**src/rtl/ps2_mouse_pkg.sv**
```systemverilog
// ps2_mouse_pkg: shared state encoding and byte-0 field positions for the PS/2 mouse packet decoder (rev 1.0)
`default_nettype none

package ps2_mouse_pkg;

  typedef enum logic [1:0] {
    WAIT_B0 = 2'd0,
    WAIT_B1 = 2'd1,
    WAIT_B2 = 2'd2
  } state_e;

  localparam int SYNC_BIT        = 3;
  localparam int XS_BIT          = 4;
  localparam int YS_BIT          = 5;
  localparam int XO_BIT          = 6;
  localparam int YO_BIT          = 7;
  localparam int BTN_LSB         = 0;
  localparam int DEFAULT_TIMEOUT = 100000;

endpackage

`default_nettype wire

```
**src/rtl/ps2_axis_accum.sv**
```systemverilog
// ps2_axis_accum: saturating add of a signed delta to a cursor coordinate, clamped to [0, MAX] (rev 1.0)
`default_nettype none

module ps2_axis_accum #(
  parameter int MAX = 639
) (
  input  logic              [9:0] pos_i,
  // 10 bits so the Y axis can carry the negation of -256 without wrapping
  input  logic signed       [9:0] delta_i,
  input  logic                    hold_i,
  output logic              [9:0] pos_o
);

  localparam logic signed [11:0] MAX_S = 12'(MAX);

  logic signed [11:0] sum;

  always_comb begin
    sum   = $signed({2'b00, pos_i}) + $signed({{2{delta_i[9]}}, delta_i});
    pos_o = pos_i;
    if (!hold_i) begin
      if (sum[11]) begin
        pos_o = '0;
      end else if (sum > MAX_S) begin
        pos_o = MAX_S[9:0];
      end else begin
        pos_o = sum[9:0];
      end
    end
  end

endmodule

`default_nettype wire

```
**src/rtl/ps2_mouse_packet.sv**
```systemverilog
// ps2_mouse_packet: assembles 3-byte PS/2 stream packets, decodes buttons/deltas, integrates cursor (rev 1.0)
`default_nettype none

module ps2_mouse_packet
  import ps2_mouse_pkg::*;
#(
  parameter int X_MAX   = 639,
  parameter int Y_MAX   = 479,
  parameter int X_INIT  = 320,
  parameter int Y_INIT  = 240,
  parameter int TIMEOUT = DEFAULT_TIMEOUT
) (
  input  logic       clk_i,
  input  logic       rst_i,
  input  logic       stream_i,
  input  logic       rx_valid_i,
  input  logic [7:0] rx_data_i,
  output logic       pkt_valid_o,
  output logic [2:0] btn_o,
  output logic [8:0] dx_o,
  output logic [8:0] dy_o,
  output logic [1:0] ovf_o,
  output logic [9:0] pos_x_o,
  output logic [9:0] pos_y_o,
  output logic       sync_err_o
);

  localparam int              CNT_W    = (TIMEOUT > 2) ? $clog2(TIMEOUT) : 1;
  localparam logic [CNT_W-1:0] CNT_LAST = CNT_W'(TIMEOUT - 1);

  state_e             state_q, state_d;
  logic [CNT_W-1:0]   cnt_q, cnt_d;
  logic [7:0]         b0_q, b0_d, b1_q, b1_d;
  logic [2:0]         btn_q, btn_d;
  logic [8:0]         dx_q, dx_d, dy_q, dy_d;
  logic [1:0]         ovf_q, ovf_d;
  logic [9:0]         posx_q, posx_d, posy_q, posy_d;
  logic               pkt_q, pkt_d, err_q, err_d;

  logic [8:0]         dx_new, dy_new;
  logic signed [9:0]  dx_ext, dy_neg;
  logic [9:0]         nx, ny;
  logic               expired;

  assign dx_new  = {b0_q[XS_BIT], b1_q};
  assign dy_new  = {b0_q[YS_BIT], rx_data_i};
  assign dx_ext  = $signed({dx_new[8], dx_new});
  assign dy_neg  = -$signed({dy_new[8], dy_new});
  assign expired = (state_q != WAIT_B0) && (cnt_q == CNT_LAST);

  ps2_axis_accum #(.MAX(X_MAX)) u_acc_x (
    .pos_i   (posx_q),
    .delta_i (dx_ext),
    .hold_i  (b0_q[XO_BIT]),
    .pos_o   (nx)
  );

  ps2_axis_accum #(.MAX(Y_MAX)) u_acc_y (
    .pos_i   (posy_q),
    .delta_i (dy_neg),
    .hold_i  (b0_q[YO_BIT]),
    .pos_o   (ny)
  );

  always_comb begin
    state_d = state_q;
    cnt_d   = cnt_q;
    b0_d    = b0_q;
    b1_d    = b1_q;
    btn_d   = btn_q;
    dx_d    = dx_q;
    dy_d    = dy_q;
    ovf_d   = ovf_q;
    posx_d  = posx_q;
    posy_d  = posy_q;
    pkt_d   = 1'b0;
    err_d   = 1'b0;

    if (!stream_i) begin
      state_d = WAIT_B0;
      cnt_d   = '0;
    end else if (rx_valid_i) begin
      // An arriving byte always beats a coincident timeout expiry
      cnt_d = '0;
      case (state_q)
        WAIT_B0: begin
          if (rx_data_i[SYNC_BIT]) begin
            b0_d    = rx_data_i;
            state_d = WAIT_B1;
          end else begin
            err_d = 1'b1;
          end
        end
        WAIT_B1: begin
          b1_d    = rx_data_i;
          state_d = WAIT_B2;
        end
        WAIT_B2: begin
          btn_d   = b0_q[BTN_LSB +: 3];
          dx_d    = dx_new;
          dy_d    = dy_new;
          ovf_d   = {b0_q[YO_BIT], b0_q[XO_BIT]};
          posx_d  = nx;
          posy_d  = ny;
          pkt_d   = 1'b1;
          state_d = WAIT_B0;
        end
        default: state_d = WAIT_B0;
      endcase
    end else if (expired) begin
      state_d = WAIT_B0;
      cnt_d   = '0;
      err_d   = 1'b1;
    end else if (state_q != WAIT_B0) begin
      cnt_d = cnt_q + 1'b1;
    end
  end

  always_ff @(posedge clk_i or posedge rst_i) begin
    if (rst_i) begin
      state_q <= WAIT_B0;
      cnt_q   <= '0;
      b0_q    <= '0;
      b1_q    <= '0;
      btn_q   <= '0;
      dx_q    <= '0;
      dy_q    <= '0;
      ovf_q   <= '0;
      posx_q  <= 10'(X_INIT);
      posy_q  <= 10'(Y_INIT);
      pkt_q   <= 1'b0;
      err_q   <= 1'b0;
    end else begin
      state_q <= state_d;
      cnt_q   <= cnt_d;
      b0_q    <= b0_d;
      b1_q    <= b1_d;
      btn_q   <= btn_d;
      dx_q    <= dx_d;
      dy_q    <= dy_d;
      ovf_q   <= ovf_d;
      posx_q  <= posx_d;
      posy_q  <= posy_d;
      pkt_q   <= pkt_d;
      err_q   <= err_d;
    end
  end

  assign pkt_valid_o = pkt_q;
  assign sync_err_o  = err_q;
  assign btn_o       = btn_q;
  assign dx_o        = dx_q;
  assign dy_o        = dy_q;
  assign ovf_o       = ovf_q;
  assign pos_x_o     = posx_q;
  assign pos_y_o     = posy_q;

endmodule

`default_nettype wire

```
**config.mk**
```make
export PLATFORM = asap7
export DESIGN_NAME = ps2_mouse_packet
export DESIGN_NICKNAME = d
export VERILOG_FILES = /design/src/rtl/ps2_mouse_pkg.sv /design/src/rtl/ps2_axis_accum.sv /design/src/rtl/ps2_mouse_packet.sv
export SDC_FILE = /design/constraint.sdc
export NUM_CORES = 1
export LEC_CHECK = 0
export BUFFER_PORTS_ARGS = -buffer_cell BUFx2_ASAP7_75t_R
export CAP_MARGIN = 0
export CORE_MARGIN = 2.5
export CORE_UTILIZATION = 30
export CORNER = TC
export DETAILED_ROUTE_END_ITERATION = 6
export PLACE_DENSITY = 0.5
export SYNTH_ARGS = -nofsm -noshare
export SYNTH_HDL_FRONTEND = slang
export SYNTH_SLANG_ARGS = --single-unit
```
**constraint.sdc**
```tcl
# times in ps, capacitances in fF
create_clock -name clk_i -period 450 [get_ports clk_i]
set_clock_uncertainty 20 [all_clocks]
set_input_delay 90 -clock clk_i [delete_from_list [all_inputs] [get_ports clk_i]]
set_output_delay 90 -clock clk_i [all_outputs]
set_load 10 [all_outputs]
```
**asap7_excerpts/config.mk**
```make
# Excerpt of asap7/config.mk
# The design's config.mk overrides what is set with ?=.
export DONT_USE_CELLS          = *x1p*_ASAP7* *xp*_ASAP7*
export DONT_USE_CELLS          += SDF* ICG*
export MIN_ROUTING_LAYER       ?= M2
export MIN_CLK_ROUTING_LAYER   ?= M4
export MAX_ROUTING_LAYER       ?= M7
```
**asap7_excerpts/tech.lef**
```lef
# Excerpt of asap7/lef/asap7_tech_1x_201209.lef
LAYER M1
  TYPE ROUTING ;
  DIRECTION VERTICAL ;
  PITCH 0.036 ;
  WIDTH 0.018 ;
END M1
LAYER M2
  TYPE ROUTING ;
  DIRECTION HORIZONTAL ;
  WIDTH 0.018 ;
  PITCH 0.045 0.036 ;
END M2
LAYER M3
  TYPE ROUTING ;
  DIRECTION VERTICAL ;
  PITCH 0.036 ;
  WIDTH 0.018 ;
END M3
LAYER M4
  TYPE ROUTING ;
  DIRECTION HORIZONTAL ;
  PITCH 0.048 ;
  WIDTH 0.024 ;
END M4
LAYER M5
  TYPE ROUTING ;
  DIRECTION VERTICAL ;
  PITCH 0.048 ;
  WIDTH 0.024 ;
END M5
LAYER M6
  TYPE ROUTING ;
  DIRECTION HORIZONTAL ;
  PITCH 0.064 ;
  WIDTH 0.032 ;
END M6
LAYER M7
  TYPE ROUTING ;
  DIRECTION VERTICAL ;
  PITCH 0.064 ;
  WIDTH 0.032 ;
  TYPE ROUTING ;
  DIRECTION VERTICAL ;
END M7
# Excerpt of asap7/lef/asap7sc7p5t_28_R_1x_220121a.lef
SITE asap7sc7p5t
  CLASS CORE ;
  SIZE 0.054 BY 0.270 ;
END asap7sc7p5t
```
**asap7_excerpts/setRC.tcl**
```tcl
# Excerpt of asap7/setRC.tcl
# Resistance in kohm and capacitance in fF, per um of wire. Final timing uses extracted values instead.
set_layer_rc -layer M2 -resistance 4.62311E-02 -capacitance 1.84542E-01
set_layer_rc -layer M3 -resistance 3.63251E-02 -capacitance 1.53955E-01
set_layer_rc -layer M4 -resistance 2.03083E-02 -capacitance 1.89434E-01
set_layer_rc -layer M5 -resistance 1.93005E-02 -capacitance 1.71593E-01
set_layer_rc -layer M6 -resistance 1.18619E-02 -capacitance 1.76146E-01
set_layer_rc -layer M7 -resistance 1.25311E-02 -capacitance 1.47030E-01
set_wire_rc -signal -resistance 3.23151E-02 -capacitance 1.73323E-01
set_wire_rc -clock -resistance 5.13971E-02 -capacitance 1.44549E-01
```
**asap7_excerpts/cells.lib**
```liberty
/* An excerpt, not the whole library; the values are those that the flow read. Cells: for some kinds
   of gate, the type with the most instances after synthesis of run 1. Some cells of the worst setup
   path after layout of run 1 are included. Delay tables are given for some arcs of that path. Of an
   arc's conditions, only those that set its delay on the path are kept. All files have the units
   and conditions of the first. Other cells, attributes and tables are omitted. */
/* asap7/lib/NLDM/asap7sc7p5t_AO_RVT_TT_nldm_211120.lib.gz */
library (asap7sc7p5t_AO_RVT_TT_nldm_211120) {
  delay_model : table_lookup;
  capacitive_load_unit (1,ff);
  leakage_power_unit : "1pW";
  time_unit : "1ps";
  voltage_unit : "1V";
  nom_temperature : 25;
  nom_voltage : 0.7;
  operating_conditions (PVT_0P7V_25C) {
    process : 1;
    temperature : 25;
    voltage : 0.7;
  }
  lu_table_template (delay_template_7x7_x1) {
    variable_1 : input_net_transition;
    variable_2 : total_output_net_capacitance;
  }
  cell (AO22x1_ASAP7_75t_R) {
    area : 0.13122;
    pin (Y) {
      direction : output;
      function : "(A1 * A2) + (B1 * B2)";
      timing () {
        related_pin : "B1";
        timing_sense : positive_unate;
        timing_type : combinational;
        when : "(!A1 * A2 * B2)";
        cell_rise (delay_template_7x7_x1) {
          index_1 ("5, 10, 20, 40, 80, 160, 320");
          index_2 ("0.72, 1.44, 2.88, 5.76, 11.52, 23.04, 46.08");
          values ( \
            "20.458, 24.0778, 30.3711, 42.0645, 64.8918, 110.328, 201.09", \
            "21.5785, 25.1825, 31.4919, 43.1819, 66.0168, 111.452, 202.229", \
            "23.7915, 27.3926, 33.689, 45.4041, 68.247, 113.693, 204.466", \
            "27.5009, 31.1866, 37.5823, 49.3288, 72.1956, 117.649, 208.424", \
            "33.0359, 36.8237, 43.3051, 55.1894, 78.2196, 123.649, 214.428", \
            "40.6418, 44.6709, 51.3329, 63.3124, 86.3023, 131.902, 222.786", \
            "50.302, 54.7584, 61.9321, 74.1442, 97.1618, 142.72, 233.739" \
          );
        }
      }
    }
    pin (A1) {
      direction : input;
      capacitance : 0.373286;
      rise_capacitance : 0.373286;
      fall_capacitance : 0.372736;
    }
    pin (A2) {
      direction : input;
      capacitance : 0.408576;
      rise_capacitance : 0.404259;
      fall_capacitance : 0.408576;
    }
    pin (B1) {
      direction : input;
      capacitance : 0.396932;
      rise_capacitance : 0.396932;
      fall_capacitance : 0.391589;
    }
    pin (B2) {
      direction : input;
      capacitance : 0.423442;
      rise_capacitance : 0.423442;
      fall_capacitance : 0.423239;
    }
  }
}
/* asap7/lib/NLDM/asap7sc7p5t_INVBUF_RVT_TT_nldm_220122.lib.gz */
library (asap7sc7p5t_INVBUF_RVT_TT_nldm_211120) {
  cell (INVx1_ASAP7_75t_R) {
    area : 0.04374;
    leakage_power () {
      value : 51.1588;
    }
    pin (Y) {
      direction : output;
      function : "!A";
    }
    pin (A) {
      direction : input;
      capacitance : 0.619928;
      rise_capacitance : 0.619928;
      fall_capacitance : 0.619647;
    }
  }
}
/* asap7/lib/NLDM/asap7sc7p5t_OA_RVT_TT_nldm_211120.lib.gz */
library (asap7sc7p5t_OA_RVT_TT_nldm_211120) {
  cell (OA21x2_ASAP7_75t_R) {
    area : 0.10206;
    leakage_power () {
      value : 177.822;
    }
    pin (Y) {
      direction : output;
      function : "(A1 * B) + (A2 * B)";
    }
    pin (A1) {
      direction : input;
      capacitance : 0.554684;
      rise_capacitance : 0.547145;
      fall_capacitance : 0.554684;
    }
    pin (A2) {
      direction : input;
      capacitance : 0.584891;
      rise_capacitance : 0.583924;
      fall_capacitance : 0.584891;
    }
    pin (B) {
      direction : input;
      capacitance : 0.572654;
      rise_capacitance : 0.572654;
      fall_capacitance : 0.565111;
    }
  }
}
/* asap7/lib/NLDM/asap7sc7p5t_SEQ_RVT_TT_nldm_220123.lib */
library (asap7sc7p5t_SEQ_RVT_TT_nldm_220123) {
  cell (DFFASRHQNx1_ASAP7_75t_R) {
    area : 0.37908;
    leakage_power () {
      value : 288.555;
    }
    pin (QN) {
      direction : output;
      function : "IQN";
    }
    pin (CLK) {
      direction : input;
      capacitance : 0.462899;
      rise_capacitance : 0.462899;
      fall_capacitance : 0.461096;
    }
    pin (D) {
      direction : input;
      capacitance : 0.561679;
      rise_capacitance : 0.561679;
      fall_capacitance : 0.558755;
    }
    pin (RESETN) {
      direction : input;
      capacitance : 0.73979;
      rise_capacitance : 0.73979;
      fall_capacitance : 0.737324;
    }
    pin (SETN) {
      direction : input;
      capacitance : 1.07945;
      rise_capacitance : 1.07724;
      fall_capacitance : 1.07945;
    }
    ff (IQN,IQNN) {
      clear : "!SETN";
      clocked_on : "CLK";
      next_state : "!D";
      preset : "!RESETN";
    }
  }
}
/* asap7/lib/NLDM/asap7sc7p5t_SIMPLE_RVT_TT_nldm_211120.lib.gz */
library (asap7sc7p5t_SIMPLE_RVT_TT_nldm_211120) {
  lu_table_template (delay_template_7x7_x1) {
    variable_1 : input_net_transition;
    variable_2 : total_output_net_capacitance;
  }
  cell (AND4x1_ASAP7_75t_R) {
    area : 0.10206;
    pin (Y) {
      direction : output;
      function : "(A * B * C * D)";
      timing () {
        related_pin : "C";
        timing_sense : positive_unate;
        timing_type : combinational;
        cell_fall (delay_template_7x7_x1) {
          index_1 ("5, 10, 20, 40, 80, 160, 320");
          index_2 ("0.72, 1.44, 2.88, 5.76, 11.52, 23.04, 46.08");
          values ( \
            "15.4889, 18.1904, 23.1494, 32.6273, 51.3427, 88.7078, 163.328", \
            "17.2999, 20.0304, 24.949, 34.4125, 53.1423, 90.5027, 165.12", \
            "20.7976, 23.5052, 28.4402, 37.9153, 56.6586, 94.0256, 168.648", \
            "26.3969, 29.1958, 34.2099, 43.7206, 62.4845, 99.8579, 174.484", \
            "33.9494, 36.8905, 42.0446, 51.5928, 70.4404, 107.837, 182.466", \
            "43.8102, 47.0604, 52.4194, 62.1457, 80.9593, 118.422, 193.137", \
            "56.9642, 60.6823, 66.5318, 76.4579, 95.2125, 132.589, 207.328" \
          );
        }
      }
    }
    pin (A) {
      direction : input;
      capacitance : 0.59462;
      rise_capacitance : 0.593463;
      fall_capacitance : 0.59462;
    }
    pin (B) {
      direction : input;
      capacitance : 0.552521;
      rise_capacitance : 0.552521;
      fall_capacitance : 0.541169;
    }
    pin (C) {
      direction : input;
      capacitance : 0.549304;
      rise_capacitance : 0.549304;
      fall_capacitance : 0.53609;
    }
    pin (D) {
      direction : input;
      capacitance : 0.567779;
      rise_capacitance : 0.567779;
      fall_capacitance : 0.554802;
    }
  }
  cell (FAx1_ASAP7_75t_R) {
    area : 0.20412;
    pin (CON) {
      direction : output;
      function : "(!A * !B) + (!A * !CI) + (!B * !CI)";
      timing () {
        related_pin : "CI";
        timing_sense : negative_unate;
        timing_type : combinational;
        when : "(A * !B)";
        cell_fall (delay_template_7x7_x1) {
          index_1 ("5, 10, 20, 40, 80, 160, 320");
          index_2 ("0.72, 1.44, 2.88, 5.76, 11.52, 23.04, 46.08");
          values ( \
            "14.1164, 18.3907, 26.7797, 43.4338, 76.6163, 142.876, 275.386", \
            "15.781, 20.0678, 28.4641, 45.1133, 78.242, 144.532, 277.067", \
            "18.8853, 23.1991, 31.6901, 48.2413, 81.5051, 147.708, 280.161", \
            "24.4416, 29.6789, 38.1638, 54.9147, 88.1026, 154.165, 286.558", \
            "31.9266, 38.7484, 50.0536, 68.5818, 101.608, 168.002, 300.428", \
            "41.321, 50.6733, 65.5858, 90.7151, 128.481, 194.464, 326.891", \
            "53.2781, 65.7191, 86.0098, 119.375, 171.071, 249.173, 382.006" \
          );
        }
      }
    }
    pin (SN) {
      direction : output;
      function : "(A * B * !CI) + (A * !B * CI) + (!A * B * CI) + (!A * !B * !CI)";
    }
    pin (A) {
      direction : input;
      capacitance : 1.82696;
      rise_capacitance : 1.82329;
      fall_capacitance : 1.82696;
    }
    pin (B) {
      direction : input;
      capacitance : 1.99671;
      rise_capacitance : 1.99586;
      fall_capacitance : 1.99671;
    }
    pin (CI) {
      direction : input;
      capacitance : 1.49446;
      rise_capacitance : 1.4923;
      fall_capacitance : 1.49446;
    }
  }
}
```
; Word level (Yosys, flattened, before mapping)
; Index checks and enable logic that the tools add are counted.
[word_totals]
ff_bits = 80
in_bits = 12
elab_cells = 56
[op_classes]
n_addsub = 4
order_cmp = 2
n_eq_ne = 6
n_mux = 21
bitwise_logic = 2
n_reduce_logical = 9
[ops]
columns = cell, count
row1 = $mux W17, 4
row2 = $mux W10, 4
row3 = $add A17 B1 Y17 const B, 1
row4 = $eq A17 B17 Y1 const B, 1
row5 = $add A11 B10 Y12, 1
row6 = $add A11 B9 Y12, 1
row7 = $gt A12 B10 Y1 const B, 1
row8 = $gt A12 B11 Y1 const B, 1
row9 = $reduce_and A4 Y1, 3
row10 = $neg A9 Y10, 1
row11 = $mux W1, 8
row12 = $mux W2, 4
row13 = $reduce_and A3 Y1, 2
row14 = $ne A4 B1 Y1 const B, 1
row15 = $ne A4 B4 Y1 const B, 1
row16 = $pmux W2 S2, 1
row17 = $ne A3 B1 Y1 const B, 1
row18 = $eq A2 B1 Y1 const B, 1
row19 = $eq A2 B2 Y1 const B, 1
row20 = $logic_not A2 Y1, 1
row21 = $not A1 Y1, 2
row22 = $reduce_and A2 Y1, 1
row23 = $reduce_bool A2 Y1, 1
row24 = $logic_and A1 B1 Y1, 1

; Longest topological paths before layout
; Gate-level depths: netlist of run 1.
[logic_depth]
word_depth = 5
ltp_mapped = 10

; Hierarchy
; Synthesis of run 1 repeated with hierarchy kept, for this count alone.
[hier_totals]
hier_cells = 580
hier_area_um2 = 80.671
[modules_own_cells]
columns = module, n_inst, cells_each, area_per_inst_um2, seq_area_each_um2
row1 = ps2_mouse_packet, 1, 364, 54.704, 29.947
row2 = ps2_axis_accum at u_acc_x, 1, 116, 14.493, 0.000
row3 = ps2_axis_accum at u_acc_y, 1, 100, 11.474, 0.000

; Least setup slack after synthesis of run 1
; Ideal clock, no wire load.
[synth_path]
path_type = reg-to-reg
start = reg posy_q[1], in the netlist pos_y_o[1]
end = reg posy_q[5], in the netlist pos_y_o[5]
setup_ps = 28.3
arrival_time_ps = 394.8
required_ps = 401.7
setup_slack_ps = 6.9
stages_incl_launch_ff = 10
n_path_buf = 0
period_less_slack_ps = 443.1
path_cell_list = DFFASRHQNx1 > INVx1 > FAx1 > MAJx2 > MAJx2 > OR3x1 > AO21x1 > AO21x1 > OA211x2 > OAI22x1
[synth_between]
elab_chain_cells = 4
[synth_rtl]
columns = element, line_no
row1 = "start, declared", ps2_mouse_packet.sv:37  ; logic [9:0] posx_q, posx_d, posy_q, posy_d;
row2 = "start signal, assigned", ps2_mouse_packet.sv:130  ; posy_q <= 10'(Y_INIT);
row3 = "start signal, assigned", ps2_mouse_packet.sv:143  ; posy_q <= posy_d;
row4 = $add A11 B10 Y12 (*), ps2_axis_accum.sv:19  ; sum = $signed({2'b00, pos_i}) + $signed({{2{delta_i[9]}}, delta_i});
row5 = $gt A12 B10 Y1, ps2_axis_accum.sv:24  ; end else if (sum > MAX_S) begin
row6 = $mux W10, ps2_axis_accum.sv:24
row7 = $mux W10 (*), ps2_axis_accum.sv:22  ; if (sum[11]) begin
; Every way passes the cells marked *; elsewhere a longest branch is shown, timed or not.
; A chain may end at the register's enable or synchronous reset.

; Worst setup path after layout of run 1
[layout_path]
start = reg posy_q[0], in the netlist pos_y_o[0]
end = reg posy_q[3], in the netlist pos_y_o[3]
; The elaborated chain is that of the path after synthesis.

; Cells and area after synthesis of run 1, for the excerpt's cell types
[synth_cell_usage]
columns = cell, count, area_um2
row1 = DFFASRHQNx1, 78, 29.568
row2 = INVx1, 63, 2.756
row3 = OA21x2, 51, 5.205
row4 = AND4x1, 7, 0.714
row5 = AO22x1, 5, 0.656
row6 = FAx1, 2, 0.408
row7 = other types (38), 300, 32.236
row8 = all cells, 506, 71.544

; Cell delays on the worst setup path of the routed design of run 1
; Loads are pin plus wire capacitance. Wire resistance can move a delay away from a plain table lookup.
[layout_launch]
path_type = reg-to-reg
launch_clock_arrival_ps = 63.7
[layout_path_arcs]
columns = cell, pins, edges, input_wire_delay_ps, in_slew_ps, output_load_fF, arc_delay_ps
row1 = DFFASRHQNx1, CLK -> QN, rise -> fall, 0.0, 23.6, 3.70, 77.1
row2 = NAND2x1, B -> Y, fall -> rise, 0.2, 44.6, 2.96, 31.4
row3 = FAx1, CI -> CON, rise -> fall, 0.2, 36.8, 2.10, 32.5
row4 = MAJx2, C -> Y, fall -> fall, 0.1, 41.9, 1.04, 36.2
row5 = MAJx2, C -> Y, fall -> fall, 0.1, 11.5, 2.96, 32.7
row6 = OR3x1, B -> Y, fall -> fall, 0.4, 18.8, 2.88, 40.0
row7 = AND4x1, C -> Y, fall -> fall, 0.5, 27.0, 3.03, 30.8
row8 = NOR2x1, A -> Y, fall -> rise, 0.2, 25.0, 8.02, 43.2
row9 = AO22x1, B1 -> Y, rise -> rise, 0.7, 80.6, 0.62, 32.5
row10 = AO21x1, B -> Y, rise -> rise, 0.0, 13.0, 0.63, 16.0
[layout_capture]
arrival_time_ps = 438.6
required_ps = 476.8
setup_slack_ps = 38.1

==> summary.txt, run 1 <==
Run status
  • Status: completed

Timing
  • Slew HR: 36.9%
  • TNS Setup: 0 ps
  • Worst-margin pin slew: 202 ps
  • Final worst path period share: 91.5%
  • Unrepaired setup endpoints after global routing: false
  • Final hold violations: 0
  • Fmax: 2430 MHz
  • Slew Viols, Final: 0
  • Post-layout min period: 412 ps
  • # setup viols final: 0

Worst hold path
  • Worst Hold Class: in2reg

Floorplanning
  • Chip Width: 20.4 um
  • Initial Utilization: 30.7%
  • CORE AREA: 233 sq um
  • Chip height: 20.4 um
  • Die area: 418 sq um
  • Core Rows: 56
  • I/O pins: 57

Drt
  • DRT iter0 DRCs: 123
  • DR vias/cell: 6.56
  • WL/cell: 2.12 um
  • Routed via count: 4,937
  • DRC errors left: 0
  • Number of nets with antenna violations after routing: 0
  • Final wirelength: 1600 um
  • TritonRoute pass-1 iters: 4

Synthesis
  • Syn avg cell area: 0.141 sq um
  • Synth cell types: 44
  • Asr flop ratio synth: 100%
  • Adder-cell area share of the yosys netlist: 2.22%
  • Compound-Gate Fraction of Synth Area: 20.8%
  • Mapped Cells: 506
  • Post-Syn Area: 71.5 sq um
  • Yosys warns: 1
  • Xor/xnor share of the synthesized area: 8.56%
  • Simple-Gate Fraction of Synth Area: 20.5%
  • Synth Flop Type: DFFASRHQNx1
  • Sequential fraction of the synthesis area: 41.3%
  • Largest family of logic cells by synthesized area: compound AO/OA/AOI/OAI gates
  • #FFs+latches synth: 78

Run
  • Total of max-cap violations: 0

Power
  • Leak Pwr: 61.1 nW
  • VDD IR max: 2.47 mV
  • PwrDens: 9050 mW/mm^2

Global routing
  • Largest net degree at the start of global routing: 39
  • Total GRT Usage: 4.63%
  • Vias in the first global route: 4,475
  • Grt ovf: 0
  • Wire length of the first global-routing pass: 2440 um

Cells and area
  • Multi-input logic area: 37.2 sq um
  • Diode count: 0
  • FILL cells: 1,174
  • NumNets Final: 650
  • Register area: 29.6 sq um
  • Share of cells above drive strength 1: 39.2%
  • Layout Utilization: 35.9%
  • Syn-to-layout area delta: 16.9%

Critical path
  • Crit path DAT: 439 ps
  • Worst path required time: 477 ps
  • Worst setup EP type: flop
  • Worst Path Max Fanout: 13
  • WS Path Type: reg2reg
  • Worst Setup Start Kind: flop

CTS
  • CTS tree: done
  • PostCTS Resize Cnt: 0
  • Clock tree buffer depth: 2
  • Worst-path clk slew: 24 ps
  • H-tree Lvls: 3
  • Post-CTS Setup Bufs: 0
  • Clk root buf: BUFx4
  • Hold-fix buffers, CTS: 0
  • Cts bufs inserted: 9
  • TritonCTS Sinks: 78
  • Clock latency at the later pin of the worst-skew pair: 65 ps

Place
  • Detail Placement HPWL: 1230 um
  • I/O Buffers: 55
  • Gp weighted congestion: 0.554
metal layers:
layer	routed length (um)	part of all wire, %	vias to the layer above	GRT usage (%)
M7	0	0	-	0
M6	0	0	0	0
M5	49	3.1	0	1.28
M4	138	8.6	40	2.13
M3	742	46	198	8.82
M2	668	42	2825	10.4
M1	-	-	1874	-
where the power goes:
group          internal [mW]  switching (mW)
clock network         0.0848          0.0714
logic                  0.145           0.214
registers              0.206          0.0359
total                  0.436           0.321
critical path, cell delays in order, from the launching register on:
cell	delay, ps
DFFASRHQNx1	77
NAND2x1	31
FAx1	33
MAJx2	36
MAJx2	33
OR3x1	40
AND4x1	31
NOR2x1	43
AO22x1	33
AO21x1	16
final timing paths:
check / startpoint / to / slack [ps] / depth (start not counted)
setup / recovery: pos_y_o[0]$_DFFE_PP0P_ / pos_y_o[3]$_DFFE_PP0P_ / 38 / 9
hold / removal: stream_i / sync_err_o$_DFF_PP0_ / 27 / 3
setup reg to reg: pos_y_o[0]$_DFFE_PP0P_ / pos_y_o[3]$_DFFE_PP0P_ / 38 / 9
hold reg to reg: dy_o[1]$_DFFE_PP0P_ / dy_o[1]$_DFFE_PP0P_ / 51 / 2
max in group asynchronous: rst_i / dy_o[6]$_DFFE_PP0P_ / 257 / 3
min in group asynchronous: rst_i / pos_x_o[4]$_DFFE_PP0P_ / 45 / 2
layout by cell type, fill, tap and decap left out, types with 5 or more instances in the layout:
cell type     n
NOR2x1        6
AO32x1        5
XNOR2x2      13
NAND2x1      51
BUFx4         9
OR3x1        25
MAJx2         9
BUFx2        55
OA22x2       13
BUFx3         9
XOR2x2       23
DFFASRHQNx1  78
AND3x1       10
INVx1        62
AND2x2       24
AND4x1        7
OA21x2       51
OAI22x1       7
AO21x1       22
AO22x1        5
TIEHIx1      78
OR2x2        22
OAI21x1       8
cells in the mapped netlist, drive strengths merged (6+ instances only):
| library cell | n | share of area (%) |
|---|---|---|
| OR3 | 26 | 3.2 |
| XOR2 | 23 | 5.2 |
| AND2 | 25 | 3.1 |
| DFFASRHQN | 78 | 41 |
| AND4 | 7 | 1.0 |
| INV | 65 | 4.0 |
| AO21 | 22 | 2.7 |
| OAI21 | 8 | 1.3 |
| OA22 | 13 | 2.6 |
| MAJ | 9 | 1.7 |
| AND3 | 10 | 1.2 |
| BUF | 24 | 2.5 |
| NOR2 | 6 | 0.73 |
| OA21 | 51 | 7.3 |
| XNOR2 | 15 | 3.4 |
| OR2 | 22 | 2.7 |
| OAI22 | 7 | 1.4 |
| NAND2 | 51 | 6.2 |
area by class of cell:
type | count | share of cell area, %
Timing Repair Buffer | 66 | 6.09
Sequential cell | 78 | 35.4
Clock buffer | 15 | 2.42
Multi-Input combinational cell | 337 | 44.5
Clock inverter | 1 | 0.0872
Tie cell | 79 | 4.13
Tap cell | 112 | 3.91
Inverter | 65 | 3.45
flip-flops by register name, indices dropped and copies added, names as in the netlist, 2 cells and up:
name / flops
b0_q: 7
b1_q: 8
cnt_q: 17
pos_x_o: 10
dy_o: 9
pos_y_o: 9
ovf_o: 2
state_q: 2
btn_o: 3
dx_o: 9
cell families after synthesis:
kind of cell,after synthesis
buffers and inverters,89
adder cells (fa/ha/maj),11
flip-flops,78
other,2
AO/OA/AOI/OAI,128
AND/OR/NAND/NOR,160
XOR/XNOR,38
stage by stage:
stage	hold slack [ps]	cell area [sq um]	setup WS [ps]	power [mW]	instances
2_1_floorplan	51.3	74.9	6.95	0.551	583
3_3_place_gp	51.7	81.5	17.3	0.608	737
3_5_place_dp	51.9	81.5	12.1	0.609	737
4_1_cts	23.6	83.6	38.9	0.766	753
5_1_grt	22.7	83.6	30.1	0.786	753
6_report	27.0	83.6	38.1	0.757	753
Power figures use the tool's default switching activity.
==> run 2: changes to the inputs <==
- CORE_MARGIN: 2.5 -> 1
- CORE_UTILIZATION: 30 -> 60
- PLACE_DENSITY: 0.5 -> 0.85
==> run 2 against run 1 <==
Net effect: via count increased by 1.2%; power fell by 3.6%; clock power shrank 17%; register-to-register slack got worse by 3 ps; die area shrank 60%; sequential share of layout area up 0.68 points; final cell count fell by 4.4%; clock-buffer cell count fell by 5.
==> summary.txt, run 2 (synthesis gave the netlist of run 1 again) <==
Cells and area
  • Commonest non-fill, non-tap cells in the layout: DFFASRHQNx1, TIEHIx1, INVx1 (unchanged)
  • Post-Layout Cell Count: 720 (was 753)
  • Syn-to-layout area delta: 14.7% (was 16.9%)
  • Register with the most flip-flops: cnt_q (unchanged)
  • Max FFs per register: 17 (unchanged)
  • NumNets Final: 649 (was 650)
  • Diode count: 0 (unchanged)
  • Share of cells above drive strength 1: 39.1% (was 39.2%)

Timing
  • Slew Viols, Final: 0 (unchanged)
  • Worst-margin pin slew: 160 ps (was 202 ps)
  • TNS Setup: 0 ps (unchanged)
  • Final Worst Setup Slack: 35.6 ps (was 38.1 ps)
  • Unrepaired setup endpoints after global routing: false (unchanged)
  • Hold Slack: 30.9 ps (was 27.0 ps)
  • # setup viols final: 0 (unchanged)
  • Slew HR: 50.1% (was 36.9%)
  • Post-layout min period: 414 ps (was 412 ps)
  • Final worst path period share: 92.1% (was 91.5%)
  • Fmax: 2410 MHz (was 2430 MHz)
  • Final hold violations: 0 (unchanged)

Place
  • Place WS: 9.24 ps (was 12.1 ps)
  • Gp weighted congestion: 0.574 (was 0.554)
  • I/O Buffers: 55 (unchanged)
  • Placed insts: 704 (was 737)
  • Detail Placement HPWL: 1020 um (was 1230 um)

Worst hold path
  • Worst Hold Class: in2reg (unchanged)
  • Worst Min Path Start: rx_data_i[1] (was stream_i)
  • Hold path depth: 2 (was 3)

Critical path
  • Worst Path Max Fanout: 13 (unchanged)
  • Worst setup EP type: flop (unchanged)
  • Worst Setup Start Kind: flop (unchanged)
  • Worst setup path startpoint: pos_y_o[0]$_DFFE_PP0P_ (unchanged)
  • Worst path required time: 481 ps (was 477 ps)
  • FF-to-FF Start: pos_y_o[0]$_DFFE_PP0P_ (unchanged)
  • Crit path DAT: 445 ps (was 439 ps)
  • R2R depth: 9 (unchanged)
  • WS Path Type: reg2reg (unchanged)

Drt
  • DR vias/cell: 6.94 (was 6.56)
  • WL/cell: 1.86 um (was 2.12 um)
  • M4 routed WL: 148 um (was 138 um)
  • DRC errors left: 0 (unchanged)
  • Number of nets with antenna violations after routing: 0 (unchanged)
  • DRT iter0 DRCs: 108 (was 123)
  • Final wirelength: 1340 um (was 1600 um)
  • DRT M2 WL: 458 um (was 668 um)
  • Top layer reached by signal wires: M5 (unchanged)
  • TritonRoute pass-1 iters: 3 (was 4)
  • Routed via count: 4,997 (was 4,937)
  • Routed length on M3: 691 um (was 742 um)

Floorplanning
  • Chip height: 12.9 um (was 20.4 um)
  • CORE AREA: 117 sq um (was 233 sq um)
  • Initial Utilization: 61.0% (was 30.7%)
  • I/O pins: 57 (unchanged)
  • Die area: 167 sq um (was 418 sq um)
  • Chip Width: 12.9 um (was 20.4 um)
  • Core Rows: 40 (was 56)

Global routing
  • Vias in the first global route: 4,736 (was 4,475)
  • Wire length of the first global-routing pass: 2220 um (was 2440 um)
  • Total GRT Usage: 10.2% (was 4.63%)
  • Largest net degree at the start of global routing: 35 (was 39)
  • Grt ovf: 0 (unchanged)

CTS
  • PostCTS Resize Cnt: 0 (unchanged)
  • Clk root buf: BUFx4 (unchanged)
  • Hold-fix buffers, CTS: 0 (unchanged)
  • Clock latency at the later pin of the worst-skew pair: 64 ps (was 65 ps)
  • Post-CTS Setup Bufs: 0 (unchanged)
  • CTS tree: done (unchanged)
  • TritonCTS Sinks: 78 (unchanged)
  • Clock tree buffer depth: 2 (unchanged)
  • Worst-path clk slew: 27 ps (was 24 ps)
  • Cts bufs inserted: 9 (unchanged)
  • H-tree Lvls: 3 (unchanged)

Power
  • Total Power: 0.730 mW (was 0.757 mW)
  • PwrDens: 8890 mW/mm^2 (was 9050 mW/mm^2)
  • VDD IR max: 5.33 mV (was 2.47 mV)
  • Leak Pwr: 60.0 nW (was 61.1 nW)

Run status
  • Status: completed (unchanged)

Run
  • Total of max-cap violations: 0 (unchanged)
## run 2: cell types whose count changed in the layout (fill, tap and decap cells not counted), sizes merged
cell and delta:
INV +5, BUF -6
## run 2: final timing paths
check	slack [ps]	to
setup / recovery	36	pos_y_o[3]$_DFFE_PP0P_
hold / removal	31	b0_q[1]$_DFFE_PP0P_
setup reg to reg	36	pos_y_o[3]$_DFFE_PP0P_
hold reg to reg	51	dx_o[7]$_DFFE_PP0P_
max in group asynchronous	259	dy_o[3]$_DFFE_PP0P_
min in group asynchronous	37	pos_x_o[3]$_DFFE_PP0P_
## run 2: metrics by stage
stage	instance area, sq um	utilization (%)
2_1_floorplan	74.9	-
4_1_cts	82.0	70.0
5_1_grt	82.0	70.0
3_5_place_dp	80.4	68.6
6_report	82.0	70.0
3_3_place_gp	80.4	68.6
## run 2: final cells by class
| class | instances | area [sq um] |
|---|---|---|
| well taps | 80 | 2.33 |
| flip-flops and latches | 78 | 29.6 |
| multi-input cells | 337 | 37.2 |
| repair buffers | 65 | 4.88 |
| inverters | 65 | 2.89 |
| clock inverters | 6 | 0.539 |
| tie cells | 79 | 3.46 |
| clock buffers | 10 | 1.12 |
| fillers | 610 | 35.2 |
## run 2: where the power goes
| part | switching (mW) | internal [mW] |
|---|---|---|
| clock | 0.0784 | 0.0520 |
| combinational | 0.213 | 0.145 |
| sequential | 0.0356 | 0.206 |
## run 2: critical path: stages (launching register included)
cell and delay (ps):
DFFASRHQNx1 77, NAND2x1 31, FAx1 33, MAJx2 37, MAJx2 33, OR3x1 39, AND4x1 32, NOR2x1 46
AO22x1 34, AO21x1 17
## run 2: routing by layer
metal  GRT usage [%]  vias up
M1                 -     1872
M2              22.4     2777
M3              21.5      302
M4              2.98       46
M5              3.33        0
M6                 0        0
M7                 0        -
==> run 3: changes to the inputs <==
- ABC_AREA: default -> 1
- PLACE_DENSITY: 0.85 -> 0.84
==> run 3 against run 2 <==
Net effect: critical path type unchanged; routed wire length is 8.0% lower; final cell count is 6.7% higher; non-clock buffer count is 2 lower; highest routed layer unchanged; critical endpoint is now pos_x_o[3]$_DFFE_PP0P_; largest cell class unchanged.
==> summary.txt, run 3 <==
Global routing
  • Total GRT Usage: 9.49% (was 10.2%)
  • Vias in the first global route: 4,606 (was 4,736)
  • Largest net degree at the start of global routing: 22 (was 35)
  • Wire length of the first global-routing pass: 2080 um (was 2220 um)
  • Grt ovf: 0 (unchanged)

Synthesis
  • Yosys warns: 1 (unchanged)
  • Yosys top cell area share: 40.8% (was 41.3%)
  • #FFs+latches synth: 78 (unchanged)
  • Asr flop ratio synth: 100% (unchanged)
  • Compound-Gate Fraction of Synth Area: 18.2% (was 20.8%)
  • Xor/xnor share of the synthesized area: 8.31% (was 8.56%)
  • Top cells by area, synth: DFFASRHQNx1, NAND2x1, NOR2x1, INVx1, OAI21x1 (was DFFASRHQNx1, OA21x2, NAND2x1, XOR2x2, INVx1)
  • Simple-Gate Fraction of Synth Area: 23.3% (was 20.5%)
  • Mapped Cells: 549 (was 506)
  • Largest family of logic cells by synthesized area: simple AND/OR/NAND/NOR gates (was compound AO/OA/AOI/OAI gates)
  • Post-Syn Area: 72.4 sq um (was 71.5 sq um)
  • Syn avg cell area: 0.132 sq um (was 0.141 sq um)
  • Most frequent cell after synthesis: INVx1 (was DFFASRHQNx1)
  • Most common library cells after synthesis: INVx1, DFFASRHQNx1, NAND2x1 (was DFFASRHQNx1, INVx1, NAND2x1, OA21x2, OR3x1)
  • Sequential fraction of the synthesis area: 40.8% (was 41.3%)
  • Synth area leader: DFFASRHQNx1 (unchanged)
  • Synth cell types: 36 (was 44)
  • Adder-cell area share of the yosys netlist: 0.745% (was 2.22%)
  • Synth Flop Type: DFFASRHQNx1 (unchanged)

Cells and area
  • Register with the most flip-flops: cnt_q (unchanged)
  • Commonest non-fill, non-tap cells in the layout: INVx1, NAND2x1, DFFASRHQNx1, TIEHIx1, NOR2x1 (was DFFASRHQNx1, TIEHIx1, INVx1)
  • Most common cell after layout, fill and taps aside: INVx1
  • Diode count: 0 (unchanged)
  • Layout Utilization: 70.5% (was 70.0%)
  • Syn-to-layout area delta: 14.7% (about the same)
  • Share of cells above drive strength 1: 23.3% (was 39.1%)
  • Post-Layout Cell Count: 768 (was 720)
  • NumNets Final: 697 (was 649)
  • Max FFs per register: 17 (unchanged)

Timing
  • Final hold violations: 0 (unchanged)
  • Worst-margin pin slew: 150 ps (was 160 ps)
  • Post-layout min period: 386 ps (was 414 ps)
  • Slew HR: 53.2% (was 50.1%)
  • TNS Setup: 0 ps (unchanged)
  • Unrepaired setup endpoints after global routing: false (unchanged)
  • Slew Viols, Final: 0 (unchanged)
  • # setup viols final: 0 (unchanged)
  • Fmax: 2590 MHz (was 2410 MHz)
  • Final worst path period share: 85.9% (was 92.1%)

CTS
  • Worst-path clk slew: 25 ps (was 27 ps)
  • Post-CTS Setup Bufs: 0 (unchanged)
  • CTS tree: done (unchanged)
  • Hold-fix buffers, CTS: 0 (unchanged)
  • H-tree Lvls: 3 (unchanged)
  • TritonCTS Sinks: 78 (unchanged)
  • Cts bufs inserted: 9 (unchanged)
  • Clock tree buffer depth: 2 (unchanged)
  • Clock latency at the later pin of the worst-skew pair: 64 ps (about the same)
  • PostCTS Resize Cnt: 0 (unchanged)
  • Clk root buf: BUFx4 (unchanged)

Floorplanning
  • CORE AREA: 118 sq um (was 117 sq um)
  • Die area: 169 sq um (was 167 sq um)
  • Initial Utilization: 61.5% (was 61.0%)
  • Chip Width: 13.0 um (was 12.9 um)
  • Core Rows: 40 (unchanged)
  • Chip height: 13.0 um (was 12.9 um)
  • I/O pins: 57 (unchanged)

Drt
  • Routed via count: 4,799 (was 4,997)
  • WL/cell: 1.61 um (was 1.86 um)
  • DR vias/cell: 6.25 (was 6.94)
  • DRT iter0 DRCs: 101 (was 108)
  • DRC errors left: 0 (unchanged)
  • Number of nets with antenna violations after routing: 0 (unchanged)
  • Final wirelength: 1240 um (was 1340 um)
  • TritonRoute pass-1 iters: 4 (was 3)

Power
  • Leak Pwr: 56.5 nW (was 60.0 nW)
  • Total Power: 0.890 mW (was 0.730 mW)
  • VDD IR max: 6.15 mV (was 5.33 mV)
  • PwrDens: 10,700 mW/mm^2 (was 8890 mW/mm^2)

Critical path
  • WS Path Type: reg2reg (unchanged)
  • Crit path DAT: 412 ps (was 445 ps)
  • Worst path required time: 476 ps (was 481 ps)
  • Worst Path Max Fanout: 9 (was 13)
  • Worst Setup Start Kind: flop (unchanged)
  • Worst setup EP type: flop (unchanged)

Run status
  • Status: completed (unchanged)

Place
  • I/O Buffers: 55 (unchanged)
  • Gp weighted congestion: 0.542 (was 0.574)
  • Placed insts: 752 (was 704)
  • Detail Placement HPWL: 985 um (was 1020 um)

Run
  • Total of max-cap violations: 0 (unchanged)

Worst hold path
  • Worst Hold Class: in2async (was in2reg)
[run 3: cell count changes after synthesis, sizes merged, moves of 7 or more]
cell	delta
NOR2	+66
OA22	-13
AO21	+21
AND2	-14
AND4	-7
MAJ	-8
OR2	-21
AOI21	+11
OAI21	+25
BUF	-7
OA21	-31
INV	+38
NAND2	+30
OR3	-23
[run 3: per-stage QoR]
step / setup WS, ps / area, sq um / hold WS (ps)
after floorplan: 33.3 / 75.8 / 36.5
after global placement: 50.7 / 81.4 / 37.7
after detailed placement: 39.6 / 81.4 / 38.8
after CTS: 60.7 / 83.1 / 24.2
after global routing: 48.2 / 83.1 / 22.7
final: 63.6 / 83.1 / 24.9
[run 3: critical path, stage by stage, from the launching register on]
cell         delay [ps]
DFFASRHQNx1          77
NOR2x1               22
INVx1                15
FAx1                 35
NAND2x1              17
AOI21x1              24
INVx2                11
OAI21x1              16
XOR2x1               29
NOR2x1               15
OAI21x1              49
OAI21x1              21
NAND2x1              15
[run 3: where the power goes]
group	switching (mW)	internal, mW	total (mW)	leakage [nW]
registers	0.0527	0.230	0.282	13.1
logic	0.304	0.170	0.474	41.3
clock network	0.0747	0.0592	0.134	2.10
total	0.432	0.459	0.890	56.5
[run 3: cells by family (layout without fill, tap and decap cells)]
logic type / after synthesis / after routing
xor+xnor: 37 / 37
fa+ha+maj: 3 / 3
other cells: 2 / 79
compound gates: 124 / 124
buf+inv: 120 / 182
flops: 78 / 78
simple gates: 185 / 185
[run 3: layout make-up]
class	count	area, sq um
Clock buffer	12	1.37
Clock inverter	4	0.350
Fill cell	591	34.7
Inverter	103	4.67
Multi-Input combinational cell	349	36.6
Sequential cell	78	29.6
Tap cell	80	2.33
Tie cell	79	3.46
Timing Repair Buffer	63	4.71
[run 3: final timing paths]
| kind | startpoint | end | slack, ps | depth (start not counted) |
|---|---|---|---|---|
| min in group clk_i | rx_data_i[6] | dy_o[6]$_DFFE_PP0P_ | 31 | 2 |
| worst max-delay path | pos_x_o[0]$_DFFE_PP0P_ | pos_x_o[3]$_DFFE_PP0P_ | 64 | 12 |
| max in group asynchronous | rst_i | dx_o[8]$_DFFE_PP0P_ | 300 | 3 |
| worst min-delay path | rst_i | pos_x_o[0]$_DFFE_PP0P_ | 25 | 2 |
| worst min register to register | cnt_q[14]$_DFFE_PP0P_ | cnt_q[14]$_DFFE_PP0P_ | 38 | 1 |
| worst max register to register | pos_x_o[0]$_DFFE_PP0P_ | pos_x_o[3]$_DFFE_PP0P_ | 64 | 12 |
[run 3: per-layer routing]
layer	part of all wire (%)	vias up	global-route usage, %	wire length (um)
M1	-	1865	-	-
M2	34	2617	20.8	426
M3	51	269	19.7	634
M4	10	48	2.49	126
M5	4.0	0	3.51	49
M6	0	0	0	0
M7	0	-	0	0
